==> src/rtl/rtc_pkg.sv <==
// rtc_pkg: shared limits and the compact time type for the rtc_clock_p slice.
package rtc_pkg;

  localparam int SEC_MAX     = 59;
  localparam int MIN_MAX     = 59;
  localparam int HOUR_MAX    = 23;
  localparam int HOUR12_NOON = 12;

  // Compact time triple; the fields hold validated 24-hour values only.
  typedef struct packed {
    logic [4:0] hour;
    logic [5:0] min;
    logic [5:0] sec;
  } rtc_time_t;

endpackage

==> src/rtl/rtc_clock_p_mod_counter.sv <==
// mod_counter: wrap-around counter 0..MAX with load priority and carry-out.
module mod_counter
  import rtc_pkg::*;
#(
  parameter int MAX = 59,
  parameter int W   = 8
) (
  input  logic         clk,
  input  logic         rset,
  input  logic         inc,
  input  logic         load,
  input  logic [W-1:0] load_val,
  output logic [W-1:0] value,
  output logic         carry
);

  localparam logic [W-1:0] MAX_V = W'(MAX);

  logic [W-1:0] value_q, value_d;

  // Load overrides increment; increment wraps from MAX back to zero.
  always_comb begin
    value_d = value_q;
    if (load) begin
      value_d = load_val;
    end else if (inc) begin
      value_d = (value_q == MAX_V) ? '0 : value_q + W'(1);
    end
  end

  // Counter register with synchronous reset.
  always_ff @(posedge clk) begin
    if (rset) begin
      value_q <= '0;
    end else begin
      value_q <= value_d;
    end
  end

  assign value = value_q;
  assign carry = inc && (value_q == MAX_V);

endmodule

==> src/rtl/rtc_clock_p.sv <==
// rtc_clock_p: prescaled hh:mm:ss real-time clock with load, run/pause,
// 12/24-hour display and day rollover pulse.
// Optional alarm logic and ports are built when RTC_ALARM_EN is defined.
module rtc_clock_p
  import rtc_pkg::*;
#(
  parameter int CLK_FREQ = 50000000,
  parameter int CNT_W    = 32,
  parameter int FIELD_W  = 8
) (
  input  logic               clk,
  input  logic               rset,
  input  logic               run,
  input  logic               mode12,
  input  logic               set_vld,
  input  logic [FIELD_W-1:0] set_hour,
  input  logic [FIELD_W-1:0] set_min,
  input  logic [FIELD_W-1:0] set_sec,
  output logic               set_err,
  output logic [FIELD_W-1:0] sec,
  output logic [FIELD_W-1:0] min,
  output logic [FIELD_W-1:0] hour,
  output logic               pm,
  output logic               sec_tick,
  output logic               day_tick
`ifdef RTC_ALARM_EN
  ,
  input  logic               alarm_set,
  input  logic [FIELD_W-1:0] alarm_hour,
  input  logic [FIELD_W-1:0] alarm_min,
  input  logic               alarm_clr,
  output logic               alarm
`endif
);

  localparam logic [CNT_W-1:0]   TERM     = CNT_W'(CLK_FREQ - 1);
  localparam logic [FIELD_W-1:0] SEC_LIM  = FIELD_W'(SEC_MAX);
  localparam logic [FIELD_W-1:0] MIN_LIM  = FIELD_W'(MIN_MAX);
  localparam logic [FIELD_W-1:0] HOUR_LIM = FIELD_W'(HOUR_MAX);
  localparam logic [FIELD_W-1:0] NOON_V   = FIELD_W'(HOUR12_NOON);

  logic [CNT_W-1:0]   cnt_q, cnt_d;
  logic               tick, load_in_range, load_ok, tick_eff;
  logic               sec_carry, min_carry, hour_carry;
  logic [FIELD_W-1:0] sec_int, min_int, hour_int;
  logic               set_err_q, set_err_d;
  logic               sec_tick_q, sec_tick_d;
  logic               day_tick_q, day_tick_d;

  assign tick          = run && (cnt_q == TERM);
  assign load_in_range = (set_hour <= HOUR_LIM) && (set_min <= MIN_LIM) && (set_sec <= SEC_LIM);
  assign load_ok       = set_vld && load_in_range;
  assign tick_eff      = tick && !load_ok;

`ifdef RTC_ALARM_EN
  rtc_time_t alarm_q, alarm_d;
  rtc_time_t land_tick, land_load;
  logic      armed_q, armed_d;
  logic      alarm_flag_q, alarm_flag_d;
  logic      alarm_in_range, alarm_ok, alarm_hit;

  assign alarm_in_range = (alarm_hour <= HOUR_LIM) && (alarm_min <= MIN_LIM);
  assign alarm_ok       = alarm_set && alarm_in_range;
`endif

  // Prescaler: a valid load restarts the second, a pause freezes the phase.
  always_comb begin
    cnt_d = cnt_q;
    if (load_ok) begin
      cnt_d = '0;
    end else if (run) begin
      cnt_d = tick ? '0 : cnt_q + CNT_W'(1);
    end
  end

  // Prescaler register.
  always_ff @(posedge clk) begin
    if (rset) begin
      cnt_q <= '0;
    end else begin
      cnt_q <= cnt_d;
    end
  end

  mod_counter #(.MAX(SEC_MAX), .W(FIELD_W)) u_sec (
    .clk      (clk),
    .rset     (rset),
    .inc      (tick_eff),
    .load     (load_ok),
    .load_val (set_sec),
    .value    (sec_int),
    .carry    (sec_carry)
  );

  mod_counter #(.MAX(MIN_MAX), .W(FIELD_W)) u_min (
    .clk      (clk),
    .rset     (rset),
    .inc      (sec_carry),
    .load     (load_ok),
    .load_val (set_min),
    .value    (min_int),
    .carry    (min_carry)
  );

  mod_counter #(.MAX(HOUR_MAX), .W(FIELD_W)) u_hour (
    .clk      (clk),
    .rset     (rset),
    .inc      (min_carry),
    .load     (load_ok),
    .load_val (set_hour),
    .value    (hour_int),
    .carry    (hour_carry)
  );

  // Pulse sources: a discarded tick produces no sec_tick or day_tick.
  always_comb begin
    sec_tick_d = tick_eff;
    day_tick_d = hour_carry;
    set_err_d  = set_vld && !load_in_range;
`ifdef RTC_ALARM_EN
    set_err_d  = set_err_d || (alarm_set && !alarm_in_range);
`endif
  end

  // One-cycle status pulses aligned with the updated time.
  always_ff @(posedge clk) begin
    if (rset) begin
      set_err_q  <= 1'b0;
      sec_tick_q <= 1'b0;
      day_tick_q <= 1'b0;
    end else begin
      set_err_q  <= set_err_d;
      sec_tick_q <= sec_tick_d;
      day_tick_q <= day_tick_d;
    end
  end

  // Display hour: 24-hour passthrough or 12-hour mapping; stored time untouched.
  always_comb begin
    hour = hour_int;
    pm   = (hour_int >= NOON_V);
    if (mode12) begin
      if (hour_int == '0) begin
        hour = NOON_V;
      end else if (hour_int > NOON_V) begin
        hour = hour_int - NOON_V;
      end
    end
  end

  assign sec      = sec_int;
  assign min      = min_int;
  assign set_err  = set_err_q;
  assign sec_tick = sec_tick_q;
  assign day_tick = day_tick_q;

`ifdef RTC_ALARM_EN
  // Time the clock lands on after a tick or a load, compared against the alarm.
  always_comb begin
    land_tick.sec  = (sec_int == SEC_LIM) ? '0 : 6'(sec_int) + 6'd1;
    land_tick.min  = 6'(min_int);
    land_tick.hour = 5'(hour_int);
    if (sec_int == SEC_LIM) begin
      land_tick.min = (min_int == MIN_LIM) ? '0 : 6'(min_int) + 6'd1;
      if (min_int == MIN_LIM) begin
        land_tick.hour = (hour_int == HOUR_LIM) ? '0 : 5'(hour_int) + 5'd1;
      end
    end
    land_load.hour = 5'(set_hour);
    land_load.min  = 6'(set_min);
    land_load.sec  = 6'(set_sec);
    alarm_hit = armed_q && ((tick_eff && (land_tick == alarm_q)) ||
                            (load_ok && (land_load == alarm_q)));
  end

  // Alarm registers: arm on a valid alarm_set, latch the flag until cleared.
  always_comb begin
    alarm_d      = alarm_q;
    armed_d      = armed_q;
    alarm_flag_d = alarm_flag_q;
    if (alarm_ok) begin
      alarm_d.hour = 5'(alarm_hour);
      alarm_d.min  = 6'(alarm_min);
      alarm_d.sec  = '0;
      armed_d      = 1'b1;
    end
    if (alarm_clr) begin
      alarm_flag_d = 1'b0;
    end else if (alarm_hit) begin
      alarm_flag_d = 1'b1;
    end
  end

  // Alarm state register.
  always_ff @(posedge clk) begin
    if (rset) begin
      alarm_q      <= '0;
      armed_q      <= 1'b0;
      alarm_flag_q <= 1'b0;
    end else begin
      alarm_q      <= alarm_d;
      armed_q      <= armed_d;
      alarm_flag_q <= alarm_flag_d;
    end
  end

  assign alarm = alarm_flag_q;
`endif

endmodule

==> config.mk <==
export PLATFORM = asap7
export DESIGN_NAME = rtc_clock_p
export DESIGN_NICKNAME = d
export VERILOG_FILES = /design/src/rtl/rtc_pkg.sv /design/src/rtl/rtc_clock_p_mod_counter.sv /design/src/rtl/rtc_clock_p.sv
export SDC_FILE = /design/constraint.sdc
export NUM_CORES = 1
export LEC_CHECK = 0
export BUFFER_PORTS_ARGS = -buffer_cell BUFx4_ASAP7_75t_R
export CAP_MARGIN = 0
export CORE_UTILIZATION = 53
export CORNER = BC
export DETAILED_ROUTE_END_ITERATION = 16
export PLACE_DENSITY = 0.81
export SYNTH_ARGS = -nofsm -noshare
export SYNTH_HDL_FRONTEND = slang
export SYNTH_SLANG_ARGS = --single-unit
export TNS_END_PERCENT = 30
==> constraint.sdc <==
# times in ps, capacitances in fF
create_clock -name clk -period 260 [get_ports clk]
set_clock_uncertainty 20 [all_clocks]
set_input_delay 52 -clock clk [delete_from_list [all_inputs] [get_ports clk]]
set_output_delay 52 -clock clk [all_outputs]
set_load 3 [all_outputs]
==> flow_summary.toml, run 1 <==
[run_status]
status = "complete, but fails checks"
failed_checks = "setup timing"

[sta]
max_freq_mhz = 3760
min_period_over_period = 1.02
setup_ws_ps = -6.01
tightest_slew_ps = 60.8
relSlewSlack = 0.810
setup_violations = 5
grt_setup_unrepaired = "yes"
fin_tns_setup_ps = -18.8
slew_viol_final = 0
finalHoldViolCount = 0
fin_crit_ps = 266

[power_and_ir_drop]
ir_worst_vdd_mv = 4.80
p_per_area_mw_per_mm2 = 11800
p_total_uw = 808
power.leakage_nw = 50.3

[floorplan]
core_sq_um = 100
start_util = 0.540
rows = 37
die-area_sq_um = 147
die_w_um = 12.1
die_h_um = 12.1
io_pins = 57

[yosys]
syn_inst = 443
syn-cell-area_sq_um = 54.2
synth_cell_types = 36
synth.ff_latch_count = 59
ys_seq_area_frac = 0.318
syn_avg_cell_area_sq_um = 0.122
synthesis.nets = 472
yosys_warnings = 1

[drt]
wl_m4_um = 84
routedWlPerCell_um = 1.94
wl_m3_um = 640
wl_m2_um = 459
dr.pass1.iters = 3
drtIter0Drc = 67
route.detailed.drc = 0
drt_wl_total_um = 1220
vias_per_cell = 7.30
vias = 4604
ant_nets = 0

[final_layout]
drive_above_1_share = 0.431
nNetsFinal = 581
multiInputGateArea_sq_um = 33.3
final_cell_count_no_fill = 631
area_delta_synth_final_pct = 26.7
finish.utilization = 0.684
seq_area_sq_um = 17.2
antenna_cells = 0
nFillCells = 506

[flow_run]
maxCapViolCount = 0

[cts]
cts_tree = "built"
cts.clk_slew.worst_paths_ps = 24
cts_made_buffers = 9
cts.path.max_buffers = 2
clock_latency_ps = 46
cts_sinks = 59
htreeDepth = 3
cts_root_buf = "BUFx2"

[critical_path]
cp.arrival_ps = 194
end_kind = "output pin"
startpoint_type = "flop"
criticalPathCategory = "flop to output pin"
cp_data_required_time_ps = 188
worstPathMaxFanout = 2
rrSetupSlack_ps = 5

[global_route]
grt_pass1_vias = 4392
grt_max_degree = 19
grt_first_pass_wirelength_um = 1990
grt.overflow.total = 0
grtUsageTotal = 0.102

[place]
port_buffers = 56
placed_cells = 604
dp_hpwl_um = 940
gp_congestion = 0.558

[min_path]
hold_class = "primary input to flop"
-- layout make-up --
class | count | area share
Multi-Input combinational cell | 313 | 0.485
Sequential cell | 59 | 0.251
Timing Repair Buffer | 124 | 0.174
Tap cell | 74 | 0.0314
Clock buffer | 15 | 0.0289
Inverter | 45 | 0.0289
Clock inverter | 1 | 0.00106
-- logic make-up (layout without fill, tap and decap cells) --
| family | after synthesis | in the layout | synth area share |
|---|---|---|---|
| xor gates and xnor gates | 25 | 25 | 0.0740 |
| buffers and inverters | 71 | 185 | 0.0724 |
| AOI/OAI and AO/OA | 63 | 63 | 0.134 |
| DFF | 59 | 59 | 0.318 |
| and+or+nand+nor | 225 | 225 | 0.402 |
-- report_power, final --
part | switching [mW] | total [mW] | internal (mW)
combinational | 0.0555 | 0.128 | 0.0728
sequential | 0.00501 | 0.355 | 0.350
clock | 0.135 | 0.325 | 0.190
-- critical path, stage by stage, from the launching register on --
cell      delay, ps
DFFHQNx1         41
INVx1            12
OR3x1            14
AND4x1           25
AND2x2           17
XNOR2x2          26
BUFx6f           13
-- flip-flops by register name (all words and copies together), names as in the netlist --
name          count
cnt_q            32
u_hour.value      8
u_min.value       8
u_sec.value       8
day_tick          1
sec_tick          1
set_err           1
-- cells in the mapped netlist --
library cell / instances / area (sq um)
OR2x2: 20 / 1.75
AOI21x1: 5 / 0.583
INVx1: 45 / 1.97
OA31x2: 2 / 0.437
OA221x2: 1 / 0.233
OA33x2: 1 / 0.146
AND2x2: 23 / 2.01
BUFx4f: 1 / 0.117
AO221x1: 2 / 0.292
AO32x1: 4 / 0.467
OR4x2: 2 / 0.233
NOR2x2: 1 / 0.146
OA21x2: 8 / 0.816
OR5x1: 18 / 2.10
BUFx3: 1 / 0.0875
OAI21x1: 12 / 1.40
NOR2x1: 13 / 1.14
NAND2x1: 19 / 1.66
AND4x1: 17 / 1.74
OAI22x1: 1 / 0.146
XNOR2x2: 11 / 1.76
OR3x2: 2 / 0.204
AND5x2: 1 / 0.292
OA211x2: 8 / 0.933
NAND3x1: 3 / 0.481
NOR3x1: 4 / 0.642
AO21x1: 18 / 1.57
AND3x1: 37 / 3.24
BUFx2: 24 / 1.75
AO31x2: 1 / 0.233
XOR2x2: 14 / 2.25
AND5x1: 1 / 0.117
OR4x1: 28 / 2.86
OR3x1: 35 / 3.06
AND4x2: 1 / 0.117
DFFHQNx1: 59 / 17.2
-- final timing paths --
check                         end  cells after the start             from
setup reg to reg  u_hour.value[7]                      6        cnt_q[23]
hold / removal     u_sec.value[3]                      3       set_sec[3]
setup / recovery          hour[6]                      6  u_hour.value[7]
hold reg to reg          cnt_q[3]                      2         cnt_q[3]
-- what timing repair did --
item | 4_1_cts | 5_1_grt
setup buffers | 11 | 0
endpoints found under the setup margin | 6 | 11
hold buffers | 1 | 0
hold endpoints to repair | 1 | 0
pin swaps | 4 | 2
resized for setup | 12 | 1
-- per-stage QoR --
stage / hold slack, ps / area, sq um / setup slack [ps]
2_1_floorplan: 24.3 / 54.2 / -2.49
3_3_place_gp: 26.2 / 65.3 / 4.61
3_5_place_dp: 26.0 / 65.3 / 2.28
4_1_cts: 6.27 / 68.7 / -4.61
5_1_grt: 4.51 / 68.7 / -12.7
6_report: 6.65 / 68.7 / -6.01
-- cells in the final DEF, fill, tap and decap left out, types with 3 or more instances in the layout --
cell type,Yosys,final
BUFx4,0,50
BUFx12,0,3
AOI21x1,5,5
XNOR2x2,11,11
AO32x1,4,4
NOR3x1,4,4
NAND2x1,19,18
BUFx2,24,11
XOR2x2,14,14
OA21x2,8,8
DFFHQNx1,59,58
OAI21x1,12,12
NOR2x1,13,13
OR2x2,20,20
OR3x1,35,35
AO21x1,18,18
OR5x1,18,18
BUFx4f,1,5
NAND3x1,3,3
AND3x1,37,36
INVx1,45,44
BUFx3,1,64
OR4x1,28,28
AND4x1,17,17
AND2x2,23,22
BUFx6f,0,5
OA211x2,8,8
-- metal layers --
metal | share of wire | GRT usage
M7 | 0 | 0
M6 | 0 | 0
M5 | 0.032 | 0.0293
M4 | 0.069 | 0.0178
M3 | 0.52 | 0.223
M2 | 0.38 | 0.223
Power figures use the tool's default switching activity.
==> run 2: changes to the inputs <==
--- a/config.mk
+++ b/config.mk
@@ -11,6 +11,8 @@
 export CORNER = BC
 export DETAILED_ROUTE_END_ITERATION = 16
 export PLACE_DENSITY = 0.81
+export RECOVER_POWER = 50
+export SKIP_CTS_REPAIR_TIMING = 1
 export SYNTH_ARGS = -nofsm -noshare
 export SYNTH_HDL_FRONTEND = slang
 export SYNTH_SLANG_ARGS = --single-unit
==> flow_summary.toml, run 2 (synthesized netlist as in run 1, its figures left out) <==
[run_status]
status = "complete, but fails checks"
failed_checks = "setup timing"

[global_route]
grt.overflow.total = 0
grt_max_degree = 19
grtUsageTotal = 0.100
grt_first_pass_wirelength_um = 1950
grt_pass1_vias = 4298

[critical_path]
worstPathCellList = "INVx2, OR3x1, AND4x1, AND2x2, XNOR2x2, BUFx6f"
crit_start = "u_hour.value[7]"
end_kind = "output pin"
worstPathMaxFanout = 3
criticalPathCategory = "flop to output pin"
cp.arrival_ps = 201
cp_data_required_time_ps = 188
cpMaxStageDelayCell = "DFFHQNx2"
startpoint_type = "flop"
r2r-start = "cnt_q[23]"
cpPeakStageDelay_ps = 49

[final_layout]
area_delta_synth_final_pct = 26.2
seq_area_sq_um = 17.2
drive_above_1_share = 0.430
largest_reg_flops = 32
largest_register = "cnt_q"
final_cell_count_no_fill = 630
layout_commonest_cell = "DFFHQNx1"
layout_common_cells = "DFFHQNx1, BUFx3, BUFx4"
multiInputGateArea_sq_um = 33.3
nFillCells = 517
nNetsFinal = 580
antenna_cells = 0
finish.utilization = 0.681

[drt]
wl_m4_um = 89
drtIter0Drc = 94
wl_m3_um = 638
route.detailed.drc = 0
ant_nets = 0
routedWlPerCell_um = 1.94
drt_wl_total_um = 1220
wl_m2_um = 455
vias = 4565
vias_per_cell = 7.25
dr.pass1.iters = 4

[min_path]
hold_class = "primary input to flop"
hp-start = "set_sec[3]"

[sta]
setup_violations = 5
setup_ws_ps = -13.0
finalHoldViolCount = 0
tightest_slew_ps = 61.1
relSlewSlack = 0.809
grt_setup_unrepaired = "yes"
fin_crit_ps = 273
max_freq_mhz = 3660
slew_viol_final = 0
min_period_over_period = 1.05

[cts]
clock_latency_ps = 46
cts_sinks = 59
cts.clk_slew.worst_paths_ps = 23
cts_made_buffers = 9
htreeDepth = 3
cts.path.max_buffers = 2
cts_tree = "built"
cts_root_buf = "BUFx2"

[power_and_ir_drop]
p_per_area_mw_per_mm2 = 11800
p_seq_frac = 0.442
ir_worst_vdd_mv = 4.76
p_switching_uw = 194
pwr-share-clk = 0.404
pwr-share-comb = 0.154
intPower_uw = 610
power.leakage_nw = 49.7
switching_share = 0.241

[floorplan]
core_sq_um = 100
io_pins = 57
die-area_sq_um = 147
rows = 37
die_w_um = 12.1
start_util = 0.540
die_h_um = 12.1

[flow_run]
maxCapViolCount = 0

[place]
gp_congestion = 0.558
dp_hpwl_um = 940
placed_cells = 604
port_buffers = 56
[run 2: stage by stage]
step / cell area [sq um] / worst slack (ps) / setup TNS [ps] / hold WS (ps) / power, mW
floorplan: 54.2 / -2.49 / -4.78 / 24.3 / 0.439
global placement: 65.3 / 4.61 / 0 / 26.2 / 0.482
detailed placement: 65.3 / 2.28 / 0 / 26.0 / 0.483
CTS: 67.3 / -29.1 / -94.0 / -1.22 / 0.793
global route: 68.4 / -19.2 / -74.7 / 4.52 / 0.820
finish: 68.4 / -13.0 / -44.9 / 6.87 / 0.804
[run 2: worst max-delay path, delay by kind of cell (launching register included)]
kind                      cells  cell delay (ps)
DFF                           1               49
buffers and inverters         2               22
and+or+nand+nor               3               59
xor gates and xnor gates      1               26
[run 2: path summary, 6_finish.rpt]
path | endpoint | slack [ps] | cells after the start
max | hour[6] | -13 | 6
min | u_sec.value[3] | 7 | 3
max reg2reg | u_hour.value[1] | 6 | 6
min reg2reg | cnt_q[3] | 26 | 2
[run 2: layout make-up]
cell class | instances | share of cell area
clock inverters | 1 | 0.00107
well taps | 74 | 0.0316
flip-flops and latches | 59 | 0.252
clock buffers | 15 | 0.0290
multi-input cells | 313 | 0.487
inverters | 45 | 0.0290
repair buffers | 123 | 0.171
[run 2: power groups by stage]
| stage | Sequential [mW] | Clock, mW | Combinational [mW] |
|---|---|---|---|
| final | 0.355 | 0.325 | 0.124 |
| after global routing | 0.356 | 0.336 | 0.128 |
| after CTS | 0.356 | 0.324 | 0.114 |
| after detailed placement | 0.370 | 0 | 0.114 |
| after global placement | 0.369 | 0 | 0.113 |
| after floorplan | 0.369 | 0 | 0.0701 |
[run 2: per-layer routing]
layer	part of all wire	global-route usage
M3	0.52	0.216
M6	0	0
M2	0.37	0.222
M7	0	0
M4	0.073	0.0181
M5	0.031	0.0279
